This run uses the IHP SG13G2 PDK with a modified .lib file. The gates' delay, capacitance and power values were changed, so the results differ from those of the original IHP SG13G2. The other PDK files (.lef, .gds, wire RC) are unchanged.

`config.mk`:
```
export PLATFORM = ihp-sg13g2
export DESIGN_NAME = pipe_stage_reg
export DESIGN_NICKNAME = d
export VERILOG_FILES = /design/src/rtl/pipe_pkg.sv /design/src/rtl/pipe_sat_counter.sv /design/src/rtl/pipe_stage_reg.sv
export SDC_FILE = /design/constraint.sdc
export NUM_CORES = 1
export LEC_CHECK = 0
export ABC_AREA = 1
export ABC_CLOCK_PERIOD_IN_PS = 1400
export BUFFER_PORTS_ARGS = -buffer_cell sg13g2_buf_2
export CORE_ASPECT_RATIO = 0.9
export CORE_MARGIN = 35
export CORE_UTILIZATION = 51
export CTS_BUF_LIST = sg13g2_buf_4 sg13g2_buf_8 sg13g2_buf_16
export CTS_CLUSTER_SIZE = 5
export DETAILED_ROUTE_END_ITERATION = 16
export LIB_FILES = /design/modified/sg13g2_stdcell_typ_1p20V_25C.lib
export PLACE_DENSITY = 0.79
export SLEW_MARGIN = 20
export SYNTH_ARGS = -nofsm -noshare
export SYNTH_HDL_FRONTEND = slang
export SYNTH_HIERARCHICAL = 1
export SYNTH_SLANG_ARGS = --single-unit
```
`constraint.sdc`:
```
create_clock -name sysclk -period 1.4 [get_ports sysclk]
set_input_delay 0.28 -clock sysclk [delete_from_list [all_inputs] [get_ports sysclk]]
set_output_delay 0.28 -clock sysclk [all_outputs]
set_load 0.05 [all_outputs]
```
`src/rtl/pipe_pkg.sv`:
```
// Shared definitions for pipeline stage registers: state encoding and default NOP control.
// Latency: none (package only).
// Backpressure: not applicable.
package pipe_pkg;

  // Occupancy state of a stage register.
  localparam int unsigned PIPE_ST_W = 2;
  localparam logic [PIPE_ST_W-1:0] ST_EMPTY = 2'd0;  // nothing held
  localparam logic [PIPE_ST_W-1:0] ST_FULL  = 2'd1;  // main register valid
  localparam logic [PIPE_ST_W-1:0] ST_SKID  = 2'd2;  // main and skid both valid

  // Control value that decodes as a NOP in every downstream stage.
  localparam int unsigned CTRL_BUBBLE_DEFAULT = 0;

  // True when a state holds at least one entry that is presented downstream.
  function automatic logic st_has_entry(input logic [PIPE_ST_W-1:0] st);
    return (st != ST_EMPTY);
  endfunction

endpackage

```
`src/rtl/pipe_sat_counter.sv`:
```
// Saturating up-counter with synchronous clear, used for stall-cycle debug counts.
// Latency: count reflects inc/clr of a cycle on the following cycle.
// Backpressure: none; sticks at all-ones instead of wrapping, clr wins over inc.
module pipe_sat_counter #(
  parameter int CNT_W = 16
) (
  input  logic             sysclk,
  input  logic             reset,
  input  logic             inc,
  input  logic             clr,
  output logic [CNT_W-1:0] count
);

  localparam logic [CNT_W-1:0] CNT_MAX = '1;

  logic [CNT_W-1:0] r_count;
  logic             w_at_max;

  assign w_at_max = (r_count == CNT_MAX);

  // Clear has priority; otherwise step up until the counter pins at its maximum.
  always_ff @(posedge sysclk or negedge reset) begin
    if (!reset) begin
      r_count <= '0;
    end else if (clr) begin
      r_count <= '0;
    end else if (inc && !w_at_max) begin
      r_count <= r_count + 1'b1;
    end
  end

  assign count = r_count;

endmodule

```
`src/rtl/pipe_stage_reg.sv`:
```
// Generic valid/ready pipeline stage register with a 2-entry skid buffer, flush and stall counter.
// Latency: 1 cycle from accept to out_valid when empty; sustains 1 transfer/cycle.
// Backpressure: a second entry lands in the skid slot; registered in_ready drops only while skid is occupied.
module pipe_stage_reg
  import pipe_pkg::*;
#(
  parameter int                CTRL_W      = 17,
  parameter int                DATA_W      = 128,
  parameter logic [CTRL_W-1:0] CTRL_BUBBLE = CTRL_W'(CTRL_BUBBLE_DEFAULT),
  parameter int                CNT_W       = 16
) (
  input  logic              sysclk,
  input  logic              reset,
  input  logic              in_valid,
  output logic              in_ready,
  input  logic [CTRL_W-1:0] in_ctrl,
  input  logic [DATA_W-1:0] in_data,
  input  logic              flush,
  output logic              out_valid,
  input  logic              out_ready,
  output logic [CTRL_W-1:0] out_ctrl,
  output logic [DATA_W-1:0] out_data,
  input  logic              clr_cnt,
  output logic [CNT_W-1:0]  stall_cnt
);

  // State and registered handshake.
  logic [PIPE_ST_W-1:0] r_state;
  logic [PIPE_ST_W-1:0] w_state_nxt;
  logic                 r_in_ready;

  // Main (presented) entry and skid (overflow) entry.
  logic [CTRL_W-1:0]    r_main_ctrl;
  logic [DATA_W-1:0]    r_main_data;
  logic [CTRL_W-1:0]    r_skid_ctrl;
  logic [DATA_W-1:0]    r_skid_data;

  // Datapath load enables decoded from the state transition.
  logic                 w_load_main_in;
  logic                 w_load_main_skid;
  logic                 w_load_skid;

  logic                 w_out_valid;
  logic                 w_in_acc;
  logic                 w_out_acc;
  logic                 w_stall;

  assign w_out_valid = st_has_entry(r_state);
  assign w_in_acc    = in_valid & r_in_ready;
  assign w_out_acc   = w_out_valid & out_ready;
  assign w_stall     = w_out_valid & ~out_ready;

  // Next-state and load decode; flush overrides everything and discards any offered entry.
  always_comb begin
    w_state_nxt      = r_state;
    w_load_main_in   = 1'b0;
    w_load_main_skid = 1'b0;
    w_load_skid      = 1'b0;
    case (r_state)
      ST_EMPTY: begin
        if (w_in_acc) begin
          w_load_main_in = 1'b1;
          w_state_nxt    = ST_FULL;
        end
      end
      ST_FULL: begin
        if (w_in_acc && w_out_acc) begin
          // Downstream drains main while upstream refills it: stay full.
          w_load_main_in = 1'b1;
        end else if (w_out_acc) begin
          w_state_nxt = ST_EMPTY;
        end else if (w_in_acc) begin
          // Stalled with a new entry arriving: park it in the skid slot.
          w_load_skid = 1'b1;
          w_state_nxt = ST_SKID;
        end
      end
      ST_SKID: begin
        // in_ready is low here, so only the drain side can move.
        if (w_out_acc) begin
          w_load_main_skid = 1'b1;
          w_state_nxt      = ST_FULL;
        end
      end
      default: begin
        w_state_nxt = ST_EMPTY;
      end
    endcase
    if (flush) begin
      w_state_nxt      = ST_EMPTY;
      w_load_main_in   = 1'b0;
      w_load_main_skid = 1'b0;
      w_load_skid      = 1'b0;
    end
  end

  // State register; in_ready is registered from the next state so it has no input-to-output path.
  always_ff @(posedge sysclk or negedge reset) begin
    if (!reset) begin
      r_state    <= ST_EMPTY;
      r_in_ready <= 1'b1;
    end else begin
      r_state    <= w_state_nxt;
      r_in_ready <= (w_state_nxt != ST_SKID);
    end
  end

  // Main register loads from the input or promotes the skid entry; it is left stale when emptied.
  always_ff @(posedge sysclk or negedge reset) begin
    if (!reset) begin
      r_main_ctrl <= '0;
      r_main_data <= '0;
    end else if (w_load_main_in) begin
      r_main_ctrl <= in_ctrl;
      r_main_data <= in_data;
    end else if (w_load_main_skid) begin
      r_main_ctrl <= r_skid_ctrl;
      r_main_data <= r_skid_data;
    end
  end

  // Skid register captures the entry that arrives while the main entry is stalled.
  always_ff @(posedge sysclk or negedge reset) begin
    if (!reset) begin
      r_skid_ctrl <= '0;
      r_skid_data <= '0;
    end else if (w_load_skid) begin
      r_skid_ctrl <= in_ctrl;
      r_skid_data <= in_data;
    end
  end

  // Stall cycles: an entry is presented but downstream refuses it (flush cycles included).
  pipe_sat_counter #(
    .CNT_W (CNT_W)
  ) u_stall_cnt (
    .sysclk (sysclk),
    .reset  (reset),
    .inc    (w_stall),
    .clr    (clr_cnt),
    .count  (stall_cnt)
  );

  assign in_ready  = r_in_ready;
  assign out_valid = w_out_valid;
  // Downstream sees a NOP control word whenever nothing valid is held.
  assign out_ctrl  = w_out_valid ? r_main_ctrl : CTRL_BUBBLE;
  assign out_data  = r_main_data;

endmodule

```
`ihp-sg13g2_excerpts/config.mk`:
```
# Excerpt of ihp-sg13g2/config.mk
# The design's config.mk overrides what is set with ?=.
export DONT_USE_CELLS += \
sg13g2_lgcp_1 \
sg13g2_sighold \
sg13g2_slgcp_1 \
sg13g2_dfrbp_2
export IO_PLACER_V ?= Metal2
export IO_PLACER_H ?= Metal3
export CORE_MARGIN ?= 17.5
export PLACE_DENSITY ?= 0.65
export MIN_ROUTING_LAYER    ?= Metal2
export MAX_ROUTING_LAYER    ?= Metal5
```
`ihp-sg13g2_excerpts/tech.lef`:
```
# Excerpt of ihp-sg13g2/lef/sg13g2_tech.lef
LAYER Metal2
  TYPE ROUTING ;
  DIRECTION VERTICAL ;
  PITCH 0.48 ;
  WIDTH 0.20 ;
END Metal2
LAYER Metal3
  TYPE ROUTING ;
  DIRECTION HORIZONTAL ;
  PITCH 0.42 ;
  WIDTH 0.20 ;
END Metal3
LAYER Metal4
  TYPE ROUTING ;
  DIRECTION VERTICAL ;
  PITCH 0.48 ;
  WIDTH 0.20 ;
END Metal4
LAYER Metal5
  TYPE ROUTING ;
  DIRECTION HORIZONTAL ;
  PITCH 0.42 ;
  WIDTH 0.20 ;
END Metal5
# Excerpt of ihp-sg13g2/lef/sg13g2_stdcell.lef
SITE CoreSite
  CLASS CORE ;
  SIZE 0.48 BY 3.78 ;
END CoreSite
```
`ihp-sg13g2_excerpts/setRC.tcl`:
```
# Excerpt of ihp-sg13g2/setRC.tcl
# kohm/um and pF/um, for estimates until the routed wires are extracted.
set_layer_rc -layer Metal2 -resistance 2.53519E-03 -capacitance 1.69121E-04
set_layer_rc -layer Metal3 -resistance 1.54329E-03 -capacitance 1.82832E-04
set_layer_rc -layer Metal4 -resistance 6.31424E-04 -capacitance 1.66454E-04
set_layer_rc -layer Metal5 -resistance 6.84051E-04 -capacitance 8.57431E-05
set_wire_rc -signal -resistance 2.07259E-03 -capacitance 1.73072E-04
set_wire_rc -clock -resistance 2.48603E-03 -capacitance 1.44812E-04
```
`ihp-sg13g2_excerpts/modified/cells.lib`:
```
/* Modified .lib (not the original IHP SG13G2 values) */
/* Excerpt of the modified library that the flow read. Cells: for some kinds of gate, the type with
   the most total area after synthesis of run 1. Some cells of the worst setup path after layout of
   run 1 are included. Some of that path's arcs have their delay table, with only the index points
   near the path's slews and loads. Further tables are examples, with their first few index points
   only. Everything else is left out. */
/* /design/modified/sg13g2_stdcell_typ_1p20V_25C.lib (modified) */
library (sg13g2_stdcell_typ_1p20V_25C) {
  delay_model : table_lookup;
  capacitive_load_unit (1,pf);
  leakage_power_unit : "1pW";
  time_unit : "1ns";
  voltage_unit : "1V";
  input_threshold_pct_fall : 50;
  input_threshold_pct_rise : 50;
  nom_voltage : 1.2;
  output_threshold_pct_fall : 50;
  output_threshold_pct_rise : 50;
  slew_lower_threshold_pct_fall : 20;
  slew_lower_threshold_pct_rise : 20;
  slew_upper_threshold_pct_fall : 80;
  slew_upper_threshold_pct_rise : 80;
  power_lut_template (POWER_7x7ds1) {
    variable_1 : input_transition_time;
    variable_2 : total_output_net_capacitance;
  }
  lu_table_template (TIMING_DELAY_7x7ds1) {
    variable_1 : input_net_transition;
    variable_2 : total_output_net_capacitance;
  }
  power_lut_template (passive_POWER_7x1ds1) {
    variable_1 : input_transition_time;
  }
  cell (sg13g2_a21o_1) {
    area : 12.7008;
    cell_leakage_power : 212.117;
    pin (X) {
      direction : "output";
      function : "((A1*A2)+B1)";
      timing () {
        related_pin : "A1";
        timing_sense : positive_unate;
        timing_type : combinational;
        cell_rise (TIMING_DELAY_7x7ds1) {
          index_1 ("0.0186, 0.0966, 0.174");
          index_2 ("0.001, 0.0234, 0.039");
          values ( \
            "0.092884, 0.174179, 0.224794", \
            "0.134139, 0.215578, 0.266169", \
            "0.163377, 0.246107, 0.296737" \
          );
        }
      }
    }
    pin (A1) {
      direction : "input";
      capacitance : 0.00304369;
      rise_capacitance : 0.00303518;
      fall_capacitance : 0.00305221;
    }
    pin (A2) {
      direction : "input";
      capacitance : 0.00314422;
      rise_capacitance : 0.00319356;
      fall_capacitance : 0.00309487;
    }
    pin (B1) {
      direction : "input";
      capacitance : 0.00294743;
      rise_capacitance : 0.00301948;
      fall_capacitance : 0.00287539;
    }
  }
  cell (sg13g2_buf_8) {
    area : 23.5872;
    cell_leakage_power : 1420.01;
    pin (X) {
      direction : "output";
      function : "A";
      timing () {
        related_pin : "A";
        timing_sense : positive_unate;
        timing_type : combinational;
        cell_fall (TIMING_DELAY_7x7ds1) {
          index_1 ("0.0186, 0.0966, 0.174");
          index_2 ("0.001, 0.1872, 0.312");
          values ( \
            "0.0680841, 0.138871, 0.177446", \
            "0.108214, 0.180307, 0.218947", \
            "0.134932, 0.209362, 0.248019" \
          );
        }
      }
    }
    pin (A) {
      direction : "input";
      capacitance : 0.0107072;
      rise_capacitance : 0.0108861;
      fall_capacitance : 0.0105284;
    }
  }
  cell (sg13g2_dfrbpq_1) {
    area : 48.9888;
    cell_leakage_power : 1169.08;
    pin (Q) {
      direction : "output";
      function : "IQ";
    }
    pin (CLK) {
      direction : "input";
      capacitance : 0.00360058;
      rise_capacitance : 0.00386016;
      fall_capacitance : 0.00329775;
      internal_power () {
        rise_power (passive_POWER_7x1ds1) {
          index_1 ("0.0186, 0.0966, 0.174");
          values ( \
            "0.00872697, 0.0084218, 0.00844265" \
          );
        }
      }
    }
    pin (D) {
      direction : "input";
      capacitance : 0.00184551;
      rise_capacitance : 0.00183239;
      fall_capacitance : 0.00185864;
    }
    pin (RESET_B) {
      direction : "input";
      capacitance : 0.00661266;
      rise_capacitance : 0.00662557;
      fall_capacitance : 0.00660189;
    }
    ff (IQ,IQN) {
      clear : "RESET_B'";
      clocked_on : "CLK";
      next_state : "D";
    }
  }
  cell (sg13g2_dfrbpq_2) {
    area : 50.8032;
    pin (Q) {
      direction : "output";
      function : "IQ";
      timing () {
        related_pin : "CLK";
        timing_sense : non_unate;
        timing_type : rising_edge;
        cell_rise (TIMING_DELAY_7x7ds1) {
          index_1 ("0.0186, 0.0966");
          index_2 ("0.001, 0.0468, 0.078");
          values ( \
            "0.145707, 0.208143, 0.246039", \
            "0.178374, 0.240803, 0.278671" \
          );
        }
      }
    }
    pin (CLK) {
      direction : "input";
      capacitance : 0.00361278;
      rise_capacitance : 0.00387279;
      fall_capacitance : 0.00330942;
    }
    pin (D) {
      direction : "input";
      capacitance : 0.00185026;
      rise_capacitance : 0.00183733;
      fall_capacitance : 0.00186321;
    }
    pin (RESET_B) {
      direction : "input";
      capacitance : 0.00666994;
      rise_capacitance : 0.0066834;
      fall_capacitance : 0.00665872;
    }
    ff (IQ,IQN) {
      clear : "RESET_B'";
      clocked_on : "CLK";
      next_state : "D";
    }
  }
  cell (sg13g2_inv_1) {
    area : 5.4432;
    cell_leakage_power : 138.607;
    pin (Y) {
      direction : "output";
      function : "!(A)";
      timing () {
        related_pin : "A";
        timing_sense : negative_unate;
        timing_type : combinational;
        cell_rise (TIMING_DELAY_7x7ds1) {
          index_1 ("0.0186, 0.0966");
          index_2 ("0.001, 0.0234");
          values ( \
            "0.0176856, 0.0730113", \
            "0.0342567, 0.109546" \
          );
        }
      }
    }
    pin (A) {
      direction : "input";
      capacitance : 0.00355564;
      rise_capacitance : 0.00361981;
      fall_capacitance : 0.00349148;
    }
  }
  cell (sg13g2_nand2_1) {
    area : 7.2576;
    cell_leakage_power : 149.492;
    pin (Y) {
      direction : "output";
      function : "!(A*B)";
      timing () {
        related_pin : "A";
        timing_sense : negative_unate;
        timing_type : combinational;
        cell_fall (TIMING_DELAY_7x7ds1) {
          index_1 ("0.0186, 0.0966");
          index_2 ("0.001, 0.0234");
          values ( \
            "0.0262299, 0.108004", \
            "0.0460501, 0.144071" \
          );
        }
      }
      internal_power () {
        related_pin : "B";
        rise_power (POWER_7x7ds1) {
          index_1 ("0.0186, 0.0966");
          index_2 ("0.001, 0.0234");
          values ( \
            "0.0012468, 0.0013411", \
            "0.00114929, 0.00125409" \
          );
        }
      }
    }
    pin (A) {
      direction : "input";
      capacitance : 0.00352083;
      rise_capacitance : 0.00357172;
      fall_capacitance : 0.00346995;
    }
    pin (B) {
      direction : "input";
      capacitance : 0.00363331;
      rise_capacitance : 0.00377716;
      fall_capacitance : 0.00348944;
    }
  }
  cell (sg13g2_nor3_1) {
    area : 9.072;
    cell_leakage_power : 211.087;
    pin (Y) {
      direction : "output";
      function : "!(A+B+C)";
      internal_power () {
        related_pin : "C";
        rise_power (POWER_7x7ds1) {
          index_1 ("0.0186, 0.0966");
          index_2 ("0.001, 0.0234");
          values ( \
            "0.00283761, 0.00314975", \
            "0.00270866, 0.00294482" \
          );
        }
      }
    }
    pin (A) {
      direction : "input";
      capacitance : 0.0036734;
      rise_capacitance : 0.00362356;
      fall_capacitance : 0.00372322;
    }
    pin (B) {
      direction : "input";
      capacitance : 0.00368716;
      rise_capacitance : 0.00367543;
      fall_capacitance : 0.00369889;
    }
    pin (C) {
      direction : "input";
      capacitance : 0.00353649;
      rise_capacitance : 0.00363094;
      fall_capacitance : 0.00344203;
    }
  }
  cell (sg13g2_nor3_2) {
    area : 16.3296;
    pin (Y) {
      direction : "output";
      function : "!(A+B+C)";
      timing () {
        related_pin : "C";
        timing_sense : negative_unate;
        timing_type : combinational;
        cell_rise (TIMING_DELAY_7x7ds1) {
          index_1 ("0.0186, 0.0966, 0.174, 0.3294");
          index_2 ("0.001, 0.0468");
          values ( \
            "0.0379643, 0.207891", \
            "0.0570125, 0.231928", \
            "0.0687087, 0.257027", \
            "0.0847782, 0.305703" \
          );
        }
      }
    }
    pin (A) {
      direction : "input";
      capacitance : 0.00702682;
      rise_capacitance : 0.00694657;
      fall_capacitance : 0.00710707;
    }
    pin (B) {
      direction : "input";
      capacitance : 0.0070172;
      rise_capacitance : 0.00701518;
      fall_capacitance : 0.0070192;
    }
    pin (C) {
      direction : "input";
      capacitance : 0.00679766;
      rise_capacitance : 0.00700664;
      fall_capacitance : 0.00658866;
    }
  }
  cell (sg13g2_o21ai_1) {
    area : 9.072;
    cell_leakage_power : 176.03;
    pin (Y) {
      direction : "output";
      function : "!((A1+A2)*B1)";
      timing () {
        related_pin : "A1";
        timing_sense : negative_unate;
        timing_type : combinational;
        cell_rise (TIMING_DELAY_7x7ds1) {
          index_1 ("0.0186, 0.0966");
          index_2 ("0.001, 0.0234");
          values ( \
            "0.0755309, 0.252699", \
            "0.107744, 0.289316" \
          );
        }
      }
    }
    pin (A1) {
      direction : "input";
      capacitance : 0.00310183;
      rise_capacitance : 0.00318705;
      fall_capacitance : 0.00301661;
    }
    pin (A2) {
      direction : "input";
      capacitance : 0.00307335;
      rise_capacitance : 0.00324534;
      fall_capacitance : 0.00290137;
    }
    pin (B1) {
      direction : "input";
      capacitance : 0.00295286;
      rise_capacitance : 0.00303565;
      fall_capacitance : 0.00287007;
    }
  }
}
```
# results with the modified .lib
# After elaboration in Yosys (flattened, before gate mapping)
# Index checks and enable logic that the tools add are counted.
[totals]
wordCells = 48
out_inout_bits = 163
regBits = 309
inputBits = 151
[classes]
addsub = 1
bitwise = 4
eq_ne = 4
muxes = 25
n_reduce_logical = 7
[op_table]
columns = ["operator", "n"]
rows = [
  ["128-bit two-way mux", 2],
  ["17-bit two-way mux", 3],
  ["16-bit two-way mux", 2],
  ["16-bit by 1-bit adder with 16-bit output (second input constant)", 1],
  ["16-bit == test (second input constant)", 1],
  ["2-bit two-way mux", 6],
  ["1-bit two-way mux", 10],
  ["2-bit case mux with 3 select lines", 1],
  ["2-bit nonzero test", 3],
  ["1-bit bitwise AND", 3],
  ["2-bit by 1-bit == test with 1-bit output (second input constant)", 1],
  ["2-bit == test (second input constant)", 1],
  ["1-bit logical AND", 2],
  ["2-bit logical NOT", 1],
  ["2-bit inequality test (second input constant)", 1],
  ["1-bit case mux with 2 select lines", 1],
  ["1-bit logical NOT", 1],
  ["1-bit NOT", 1],
]

# Longest topological paths before layout
# Gate-level depths: netlist of run 1.
[logic_depth]
depth_word = 7
depth_mapped = 12
ltp_nobuf = 12

# Modules after synthesis
# The synthesis of run 1 kept the hierarchy.
[by_module_without_submodules]
columns = ["mod", "area_each_um2", "cells_each", "n_inst"]
rows = [
  ["pipe_stage_reg", 26303.4, 1757, 1],
  ["pipe_sat_counter", 1683.8, 128, 1],
]

# Worst setup path before layout of run 1
# OpenSTA, ideal clock, no wires.
[synth_path]
kind = "register to register"
from = "reg u_stall_cnt.r_count[0], in the netlist u_stall_cnt/count[0]"
to = "reg u_stall_cnt.r_count[10], in the netlist u_stall_cnt/count[10]"
setup_time_ns = 0.103
path_stages_with_launch = 12
path_slack_ns = -0.244
t_arrival_ns = 1.541
required_ns = 1.297
synth_period_minus_slack_ns = 1.644
path_cell_list = "dfrbpq_1 > nand2_2 > nor3_2 > nand4_1 > nor3_2 > nand4_1 > nor3_2 > nand3_1 > nand2_2 > buf_2 > nand3_1 > nand2_1"
[synth_between]
elab_chain_cells = 4
[synth_rtl]
columns = ["item", "line_no", "text"]
rows = [
  ["start, declared", "pipe_sat_counter.sv:16", "logic [CNT_W-1:0] r_count;"],
  ["start signal, assigned", "pipe_sat_counter.sv:28", "r_count <= r_count + 1'b1;"],
  ["branches (longest 4 deep; another with 16-bit by 1-bit adder with 16-bit output)", "-", ""],
]
# Parallel ways; which one is timed is not known. The select of a mux whose other input is x is not followed.
# A chain may end at the register's enable or synchronous reset.

# Final worst setup path of run 1
[layout_path]
from = "reg u_stall_cnt.r_count[0], in the netlist u_stall_cnt/count[0]"
to = "reg u_stall_cnt.r_count[3], in the netlist u_stall_cnt/count[3]"
# The elaborated chain is that of the path after synthesis.

# The excerpt's cells in the synthesized netlist of run 1
[synth_cells_by_type]
columns = ["cell", "n", "total_area_um2"]
rows = [
  ["dfrbpq_1", 309, 15137.5],
  ["nand2_1", 760, 5515.8],
  ["nor3_1", 157, 1424.3],
  ["o21ai_1", 147, 1333.6],
  ["buf_8", 52, 1226.5],
  ["inv_1", 166, 903.6],
  ["nor3_2", 3, 49.0],
  ["a21o_1", 1, 12.7],
  ["other types (12)", 290, 2384.1],
  ["total", 1885, 27987.1],
]

# Slew, load and delay along the final worst setup path of run 1
# With extracted wires. A load is pins plus wire; the timer also models wire resistance, so a delay can differ from the table's value at that load.
[layout_launch]
kind = "register to register"
launch_clk_at_ns = 0.4744
[layout_path_arcs]
columns = ["cell", "arc", "edge_in_out", "input_wire_delay_ns", "input_slew_ns", "load_cap_pF", "arc_delay_ns", "t_out_ns"]
rows = [
  ["dfrbpq_2", "CLK to Q", "rise to rise", 0.0000, 0.0244, 0.0120, 0.1631, 0.6375],
  ["nand2_2", "B to Y", "rise to fall", 0.0001, 0.0333, 0.0150, 0.0601, 0.6978],
  ["nor3_2", "C to Y", "fall to rise", 0.0003, 0.0497, 0.0097, 0.0782, 0.7762],
  ["nand4_1", "A to Y", "rise to fall", 0.0001, 0.0797, 0.0115, 0.1426, 0.9189],
  ["nor3_2", "C to Y", "fall to rise", 0.0000, 0.1397, 0.0093, 0.0965, 1.0154],
  ["nand4_1", "A to Y", "rise to fall", 0.0001, 0.0883, 0.0143, 0.1659, 1.1814],
  ["nor3_2", "C to Y", "fall to rise", 0.0001, 0.1647, 0.0119, 0.1115, 1.2931],
  ["nand3_1", "A to Y", "rise to fall", 0.0001, 0.1021, 0.0125, 0.1281, 1.4213],
  ["nand2_2", "A to Y", "fall to rise", 0.0000, 0.1142, 0.0354, 0.0980, 1.5194],
  ["nand2_2", "A to Y", "rise to fall", 0.0003, 0.0849, 0.0255, 0.0942, 1.6138],
  ["buf_8", "A to X", "fall to fall", 0.0004, 0.0821, 0.0639, 0.1245, 1.7387],
  ["nand2_1", "A to Y", "fall to rise", 0.0005, 0.0428, 0.0044, 0.0348, 1.7740],
  ["nand2_1", "A to Y", "rise to fall", 0.0000, 0.0304, 0.0079, 0.0552, 1.8292],
]
[layout_capture]
t_arrival_ns = 1.8293
required_ns = 1.7674
path_slack_ns = -0.0619

# results with the modified .lib
==> results of run 1 <==
cell usage in the layout, fill, tap and decap left out, types with 77 or more instances in the layout:
| master | instances |
|---|---|
| nor2_1 | 165 |
| buf_16 | 80 |
| buf_2 | 361 |
| dlygate4sd3_1 | 142 |
| buf_1 | 142 |
| inv_1 | 170 |
| nor3_1 | 157 |
| buf_8 | 77 |
| dfrbpq_1 | 303 |
| nand2_1 | 741 |
| o21ai_1 | 147 |
path summary, 6_finish.rpt:
check	from	end	cells past startpoint
min in group asynchronous	reset	out_data[28]	1
worst max register to register	u_stall_cnt/count[0]	u_stall_cnt/count[3]	12
worst min-delay path	in_data[1]	r_skid_data[1]	3
worst min register to register	out_data[6]	out_data[6]	2
max in group asynchronous	reset	r_skid_data[18]	5
worst max-delay path	u_stall_cnt/count[0]	u_stall_cnt/count[3]	12
routing by layer:
metal	global-route usage, %	part of all wire [%]	vias up
Metal1	-	-	7507
Metal2	26.6	51	7323
Metal3	16.2	43	745
Metal4	0.379	6.1	8
Metal5	0	0.046	-
state kept, by name (all words and copies together) (netlist names):
name and count:
out_data 128, r_main_ctrl 17, r_state 2, r_skid_ctrl 17
r_skid_data 128, in_ready 1, u_stall_cnt/count 16
area by class of cell:
| cell class | count | area (sq um) | share of cell area, % |
|---|---|---|---|
| Multi-Input combinational cell | 1289 | 10200 | 26.3 |
| Clock inverter | 6 | 32.7 | 0.0842 |
| Clock buffer | 81 | 3650 | 9.42 |
| Timing Repair Buffer | 749 | 8820 | 22.8 |
| Inverter | 167 | 918 | 2.37 |
| Sequential cell | 309 | 15100 | 39.1 |
through the flow:
stage	std cells	area [sq um]	setup slack (ns)	util (%)	hold WS, ns
finish	2601	38800	-0.0619	71.7	0.0464
global route	2601	38800	-0.142	71.7	0.00356
CTS	2597	38400	-0.0186	71.0	0.00425
detailed placement	2365	32100	-0.0110	59.4	0.250
global placement	2364	32100	0.0163	59.4	0.249
floorplan	1885	28000	-0.152	-	0.239
cell families after synthesis:
kind of cell / Yosys count / synth area share, %
AND/OR/NAND/NOR: 1140 / 31.1
buffers and inverters: 287 / 9.98
flip-flops: 309 / 54.1
AO/OA/AOI/OAI: 149 / 4.84
critical path: stages, from the launching register on:
cell and delay, ns:
dfrbpq_2 0.16, nand2_2 0.06, nor3_2 0.08, nand4_1 0.14
nor3_2 0.10, nand4_1 0.17, nor3_2 0.11, nand3_1 0.13
nand2_2 0.10, nand2_2 0.09, buf_8 0.12, nand2_1 0.03
nand2_1 0.06
report_power, final:
| group | internal [mW] | switching (mW) |
|---|---|---|
| combinational | 2.08 | 4.28 |
| clock | 8.69 | 3.99 |
| sequential | 11.8 | 0.720 |
| total | 22.5 | 8.99 |
repair_timing:
action	CTS	global route
setup buffers	4	3
setup endpoints to repair	18	84
pin swaps	1	0
resized for setup	47	67
endpoints found under the hold margin	141	1
cloned	0	0
hold buffers	141	1
==> impl_metrics.csv, run 1 <==
group,metric,value,unit
floorplanning,taps,0,
power,ir_worst_vdd,24.4,mV
global_route,grt_max_degree,17,
detailed_routing,via_per_inst,5.99,
placement,hpwl,53400,um
sta,hold_viol,0,
detailed_routing,wl_metal3,33200,um
clock_network,cts_made_buffers,79,
clock_network,cts.sinks,309,
layout,fill_cells,2206,
floorplanning,die_h,292,um
floorplanning,start_util,51.7,%
setup_path,r2r_slack,-0.06,ns
yosys,syn_avg_cell_area,14.8,sq um
clock_network,clk_latency,0.47,ns
power,p_leak,2550,nW
setup_path,critPathKind,"reg -> reg",
job,max_cap_viol_count,0,
yosys,synth_common_cells,"nand2_1 (760), dfrbpq_1 (309), nor2_1 (167), inv_1 (166), nor3_1 (157)",
global_route,grt_pass1_wl,114000,um
layout,antennaDiodeCount,0,
clock_network,cts_root_buf,"buf_8",
detailed_routing,drt_drc_violations_left,0,
yosys,yosys.area.top_type,"dfrbpq_1",
power,finalPower,31.5,mW
global_route,grt_pass1_vias,15300,
sta,skew,0.0121,ns
clock_network,h-tree-depth,4,
clock_network,clockBufferDepth,3,
detailed_routing,vias,15600,
sta,slew_headroom,86.8,%
clock_network,cts_tree,"done",
global_route,track_usage,10.5,%
floorplanning,die_w,317,um
clock_network,path_clk_slew,0.02,ns
yosys,yosysWarnings,4,
yosys,synth-main-ff-cell,"dfrbpq_1",
detailed_routing,firstDrtPassIters,5,
detailed_routing,drt_iter0_drc,1133,
detailed_routing,wl_metal4,4760,um
yosys,synthesis.area,28000,sq um
yosys,syn_inst,1885,
setup_path,cp-end-kind,"flip-flop",
yosys,syn-num-nets,2036,
sta,fin_ws,-0.0619,ns
power,power.density,813,nW/um^2
sta,fin_crit_sh,104,%
global_route,antenna_found_initial,0,
layout,drive_above_1_share,23.3,%
detailed_routing,wl_per_cell,30.0,um
yosys,synth_top_area_share,54.1,%
detailed_routing,wl_metal2,40000,um
sta,drv_fanout,1,
setup_path,critPathLaunchType,"flip-flop",
sta,slew_viol_final,0,
detailed_routing,ant_nets,0,
floorplanning,io_pins,314,
global_route,grt_overflow,0,
setup_path,path_max_fanout,8,
sta,rsz0062_at_grt,"true",
sta,setup_violations,14,
sta,fin_setup_tns,-0.424,ns
yosys,yosysUniqueCellTypes,20,
yosys,netlist_top_cells_area,"dfrbpq_1 (54%), nand2_1 (20%), nor3_1 (5.1%)",
floorplanning,coreArea,54100,sq um
sta,clock.fmax,684,MHz
setup_path,arrival,1.83,ns
detailed_routing,routed_wl,77900,um
yosys,yosysSeqAreaShare,54.1,%
sta,worst_pin_slew,0.332,ns
yosys,yosysMostFrequentCell,"nand2_1",
placement,gp_congestion,0.584,
status,status,"complete, but fails checks",
status,violations,"fanout limit, setup timing",
setup_path,crit_required,1.77,ns
sta,finalCriticalPeriod,1.46,ns
min_path,hold_class,"in -> reg",
yosys,ys_seq_elements,309,
layout,area_delta_synth_final,38.5,%
floorplanning,row_count,58,
floorplanning,die-area,92600,sq um
placement,portBuffers,313,
layout,nets,2746,
(Power assumes the default switching activity.)
==> run 2: changes to the inputs <==
ABC_AREA = default   (was 1)
CORE_UTILIZATION = 50   (was 51)
TNS_END_PERCENT = 30   (was default)
# results with the modified .lib
==> impl_metrics.csv, run 2 <==
group,metric,value,unit
status,status,"complete, but fails checks",
status,violations,"fanout limit, setup timing",
global_route,grt_pass1_vias,9859,
sta,drv_fanout,1,
sta,setup_violations,2,
layout,final_cells,1503,
sta,fin_ws,-0.0101,ns
placement,portBuffers,313,
floorplanning,row_count,55,
yosys,netlist_top_cells_area,"dfrbpq_1 (60%), mux2_1 (32%), buf_8 (1.5%)",
sta,hold_viol,0,
yosys,synth_common_cells,"mux2_1 (439), dfrbpq_1 (309), nor2b_1 (27), buf_4 (25), buf_8 (16)",
placement,placed_area,28900,sq um
setup_path,crit_family,"simple AND/OR/NAND/NOR gates",
clock_network,clockBufferDepth,3,
yosys,yosys.area.top_type,"dfrbpq_1",
power,power.density,1000,nW/um^2
sta,finalCriticalPeriod,1.41,ns
layout,nets,1650,
clock_network,path_clk_slew,0.02,ns
floorplanning,die-area,86600,sq um
power,ir_worst_vdd,22.3,mV
layout,area_delta_synth_final,36.4,%
clock_network,cts_made_buffers,79,
yosys,yosysWarnings,4,
yosys,yosysSeqAreaShare,60.3,%
global_route,grt_overflow,0,
setup_path,cpPeakStageDelay,0.21,ns
power,p_leak,2420,nW
clock_network,cts.sinks,309,
yosys,yosysUniqueCellTypes,27,
floorplanning,die_w,306,um
sta,slew_viol_final,0,
job,max_cap_viol_count,0,
setup_path,arrival,1.78,ns
detailed_routing,wl_per_cell,38.4,um
floorplanning,io_pins,314,
floorplanning,coreArea,49100,sq um
detailed_routing,ant_nets,0,
layout,design_area,34300,sq um
yosys,synth_top_area_share,60.3,%
layout,final_cell_mix,"mux2_1 (439), buf_2 (343), dfrbpq_1 (307)",
detailed_routing,via_per_inst,6.06,
min_path,hold_class,"in -> reg",
yosys,syn-num-nets,1054,
global_route,grt_pass1_wl,79300,um
clock_network,cts_root_buf,"buf_8",
sta,worst_pin_slew,0.353,ns
clock_network,clk_latency,0.47,ns
setup_path,cp-end-kind,"flip-flop",
layout,utilization,69.8,%
setup_path,path_buf_inv,3,
sta,rsz0062_at_grt,"true",
placement,dpl.cell_count,1338,
clock_network,cts_tree,"done",
setup_path,path_max_fanout,3,
global_route,antenna_found_initial,0,
yosys,ys_seq_elements,309,
layout,drive_above_1_share,35.2,%
layout,final_common_cell,"mux2_1",
layout,antennaDiodeCount,0,
setup_path,critPathLaunchType,"flip-flop",
sta,fin_crit_sh,101,%
floorplanning,taps,0,
sta,clock.fmax,709,MHz
yosys,yosysMostFrequentCell,"mux2_1",
sta,slew_headroom,85.9,%
yosys,syn_avg_cell_area,27.8,sq um
placement,gp_congestion,0.573,
yosys,syn_inst,903,
clock_network,h-tree-depth,4,
floorplanning,start_util,51.2,%
global_route,grt_max_degree,17,
setup_path,critPathKind,"reg -> reg",
global_route,track_usage,8.08,%
detailed_routing,drt_drc_violations_left,0,
detailed_routing,vias,9114,
sta,skew,0.0113,ns
placement,hpwl,43400,um
floorplanning,die_h,283,um
yosys,synth-main-ff-cell,"dfrbpq_1",
setup_path,crit_required,1.77,ns
detailed_routing,drt_iter0_drc,369,
yosys,synthesis.area,25100,sq um
power,finalPower,34.3,mW
layout,fill_cells,1900,
detailed_routing,routed_wl,57800,um
detailed_routing,firstDrtPassIters,4,
setup_path,critical_path.cell_chain,"nor2_2 -> buf_1 -> buf_2 -> nor2_2 -> and4_1 -> nand4_1 -> buf_2 -> nor2_1 -> mux2_1",
setup_path,cp_slowest_cell,"mux2_1",
[run 2: changes by cell type after synthesis, sizes merged, moves of 2 or more]
cell   delta
a21oi     +8
and2      +5
and3      +2
and4      +4
buf      -67
inv     -156
mux2    +439
nand2   -760
nand3    -18
nand4     +3
nor2    -161
nor2b     +8
nor3    -154
o21ai   -140
[run 2: layer usage]
| metal | wire [um] | GRT usage, % | share of wire, % | up-vias |
|---|---|---|---|---|
| Metal5 | 0 | 0 | 0 | - |
| Metal4 | 676 | 0 | 1.2 | 0 |
| Metal1 | - | - | - | 4701 |
| Metal2 | 30600 | 18.7 | 53 | 4302 |
| Metal3 | 26500 | 14.0 | 46 | 111 |
[run 2: report_power, final]
| part | switching (mW) | internal, mW |
|---|---|---|
| sequential | 1.14 | 12.7 |
| combinational | 4.71 | 3.14 |
| clock | 3.88 | 8.68 |
[run 2: through the flow]
stage	hold WS, ns	setup WS (ns)	TNS, ns
floorplan	0.288	0.00320	0
CTS	0.000250	-0.00781	-0.0269
detailed placement	0.277	-0.168	-16.18
global placement	0.282	-0.155	-14.79
finish	0.0351	-0.0101	-0.0181
global route	-0.0134	-0.0674	-0.970
[run 2: layout make-up]
cell class	count	area, sq um	share of cell area (%)
Timing Repair Buffer	568	6510	19.0
Inverter	11	59.9	0.175
Clock buffer	81	3650	10.7
Sequential cell	309	15100	44.2
Clock inverter	4	21.8	0.0635
Multi-Input combinational cell	530	8890	25.9
[run 2: cells by family after synthesis]
logic type      after synthesis  synth area share (%)
mux                         439                  31.7
flops                       309                  60.3
simple gates                 72                  2.69
buf+inv                      64                  4.60
compound gates               19                 0.751
[run 2: final timing paths]
path | slack, ns | cells past startpoint | start | to
worst max-delay path | -0.01 | 9 | r_state[0] | u_stall_cnt/count[13]
worst min-delay path | 0.04 | 2 | in_data[76] | r_skid_data[76]
worst max register to register | -0.01 | 9 | r_state[0] | u_stall_cnt/count[13]
worst min register to register | 0.28 | 2 | u_stall_cnt/count[6] | u_stall_cnt/count[6]
max in group asynchronous | 0.48 | 5 | reset | r_skid_data[104]
min in group asynchronous | 0.28 | 2 | reset | r_skid_ctrl[5]
[run 2: worst register-to-register path, delay by kind of cell, from the launching register on]
| family | cells | stage delay (ns) |
|---|---|---|
| AND/OR/NAND/NOR | 5 | 0.61 |
| multiplexers | 1 | 0.21 |
| flip-flops | 1 | 0.17 |
| buffers and inverters | 3 | 0.32 |
[run 2: repair_timing]
item / in CTS / in global routing
setup buffers: 4 / 4
endpoints found under the hold margin: 46 / 27
pin swaps: 1 / 3
resized for setup: 32 / 35
hold buffers: 45 / 27
setup endpoints to repair: 25 / 145
==> run 3: changes to the inputs <==
ABC_CLOCK_PERIOD_IN_PS = 1200   (was 1400)
PLACE_DENSITY = default   (was 0.79)
PLACE_DENSITY_LB_ADDON = 0.05   (was default)
clock period = 1.2 ns   (was 1.4 ns; I/O delays follow)
# results with the modified .lib
==> impl_metrics.csv, run 3 (same netlist as run 2, synthesis figures left out) <==
group,metric,value,unit
layout,final_common_cell,"mux2_1",
sta,fin_ws,-0.121,ns
setup_path,timing.critical_path.mode_cell,"buf_8",
clock_network,cts.sinks,309,
clock_network,h-tree-depth,4,
setup_path,critical_path.cell_chain,"nor2_2 -> buf_8 -> buf_16 -> nor2b_2 -> buf_8",
setup_path,crit_required,0.96,ns
floorplanning,taps,0,
clock_network,cts_tree,"done",
setup_path,cpPeakStageDelay,0.16,ns
layout,final_cells,1594,
floorplanning,row_count,55,
status,violations,"fanout limit, setup timing",
layout,design_area,36800,sq um
global_route,track_usage,8.38,%
placement,placed_area,29400,sq um
layout,area_delta_synth_final,46.5,%
floorplanning,io_pins,314,
power,ir_worst_vdd,17.3,mV
placement,portBuffers,313,
global_route,grt_pass1_wl,82900,um
detailed_routing,drt_iter0_drc,371,
sta,worst_pin_slew,0.298,ns
placement,gp_congestion,0.570,
sta,fin_crit_sh,110,%
power,finalPower,40.4,mW
layout,nets,1741,
setup_path,cp-end-kind,"output pin",
sta,clock.fmax,757,MHz
setup_path,critPathLaunchType,"flip-flop",
clock_network,cts_made_buffers,79,
floorplanning,die_h,283,um
sta,fin_setup_tns,-7.28,ns
sta,slew_headroom,88.1,%
clock_network,cts_root_buf,"buf_8",
setup_path,startpoint,"r_state[0]",
power,seq_power_share,40.1,%
sta,rsz0062_at_grt,"true",
detailed_routing,wl_per_cell,35.7,um
setup_path,path_max_fanout,6,
sta,finalCriticalPeriod,1.32,ns
global_route,grt_overflow,0,
global_route,grt_max_degree,17,
sta,hold_viol,0,
min_path,hold_class,"in -> reg",
setup_path,crit_end,"out_ctrl[13]",
clock_network,clk_latency,0.47,ns
layout,drive_above_1_share,34.9,%
detailed_routing,vias,9338,
layout,utilization,75.0,%
setup_path,arrival,1.08,ns
sta,drv_fanout,1,
detailed_routing,via_per_inst,5.86,
detailed_routing,firstDrtPassIters,4,
status,status,"complete, but fails checks",
min_path,holdPathStages,3,
setup_path,reg2reg_to,"out_data[53]",
setup_path,r2r-start,"r_state[1]",
sta,slew_viol_final,0,
setup_path,worstRegToRegCells,8,
floorplanning,coreArea,49100,sq um
power,p_leak,2280,nW
floorplanning,die-area,86600,sq um
power,p_clk_share,36.3,%
layout,final_cell_mix,"mux2_1 (439), buf_2 (329), dfrbpq_1 (307)",
min_path,min_from,"flush",
power,power.density,1100,nW/um^2
floorplanning,die_w,306,um
global_route,antenna_found_initial,0,
layout,antennaDiodeCount,0,
global_route,grt_pass1_vias,10600,
placement,post-place-ws,-0.241,ns
power,p_sw,11.4,mW
power,pwr-share-comb,23.7,%
clock_network,clockBufferDepth,3,
detailed_routing,drt_drc_violations_left,0,
placement,hpwl,42800,um
detailed_routing,routed_wl,56900,um
clock_network,path_clk_slew,0.02,ns
floorplanning,start_util,51.2,%
job,max_cap_viol_count,0,
power,power.share.switching,28.2,%
power,p_int,29.0,mW
sta,setup_violations,186,
detailed_routing,ant_nets,0,
setup_path,critPathKind,"reg -> out",
sta,holdWs,0.0491,ns
setup_path,r2r_slack,-0.07,ns
setup_path,cp_slowest_cell,"dfrbpq_2",
placement,dpl.cell_count,1343,
sta,skew,0.00817,ns
==> run 3: power by group through the flow <==
stage	clock [mW]	combinational (mW)	sequential, mW
after floorplan	0	2.91	18.8
after global placement	0	8.74	16.2
after detailed placement	0	8.84	16.2
after CTS	14.7	9.64	16.2
after global routing	15.1	10.1	16.5
final	14.7	9.58	16.2
==> run 3: timing repair <==
| action | in CTS | in global routing |
|---|---|---|
| hold buffers | 145 | 1 |
| gates resized for setup | 119 | 11 |
| setup buffers | 16 | 5 |
| pin swaps | 7 | 6 |
| endpoints found under the hold margin | 146 | 1 |
| endpoints found under the setup margin | 170 | 310 |
==> run 3: how the worst min path moves through the flow <==
stage / end
2_1_floorplan: r_state[0]
3_3_place_gp: u_stall_cnt/count[6]
3_5_place_dp: u_stall_cnt/count[6]
4_1_cts: r_skid_data[52]
5_1_grt: r_state[0]
6_report: r_state[0]
==> run 3: metal layers <==
layer | GRT usage [%] | share of wire, % | wire, um | up-vias
Metal1 | - | - | - | 4885
Metal2 | 20.0 | 53 | 30400 | 4369
Metal3 | 14.0 | 45 | 25800 | 84
Metal4 | 0.0483 | 1.1 | 634 | 0
Metal5 | 0 | 0 | 0 | -
==> run 3: final cells by class <==
class                      instances  area [sq um]
clock buffer                      81          3650
clock inverter                     4          21.8
fill                            1783         12300
inverter                          11          72.6
multi-input combinational        530          8910
sequential                       309         15100
timing repair buffer             659          9000
==> run 3: critical path, delay by kind of cell (launching register included) <==
family / cells / cell delay, ns
buffers and inverters: 3 / 0.32
flip-flops: 1 / 0.16
AND/OR/NAND/NOR: 2 / 0.13
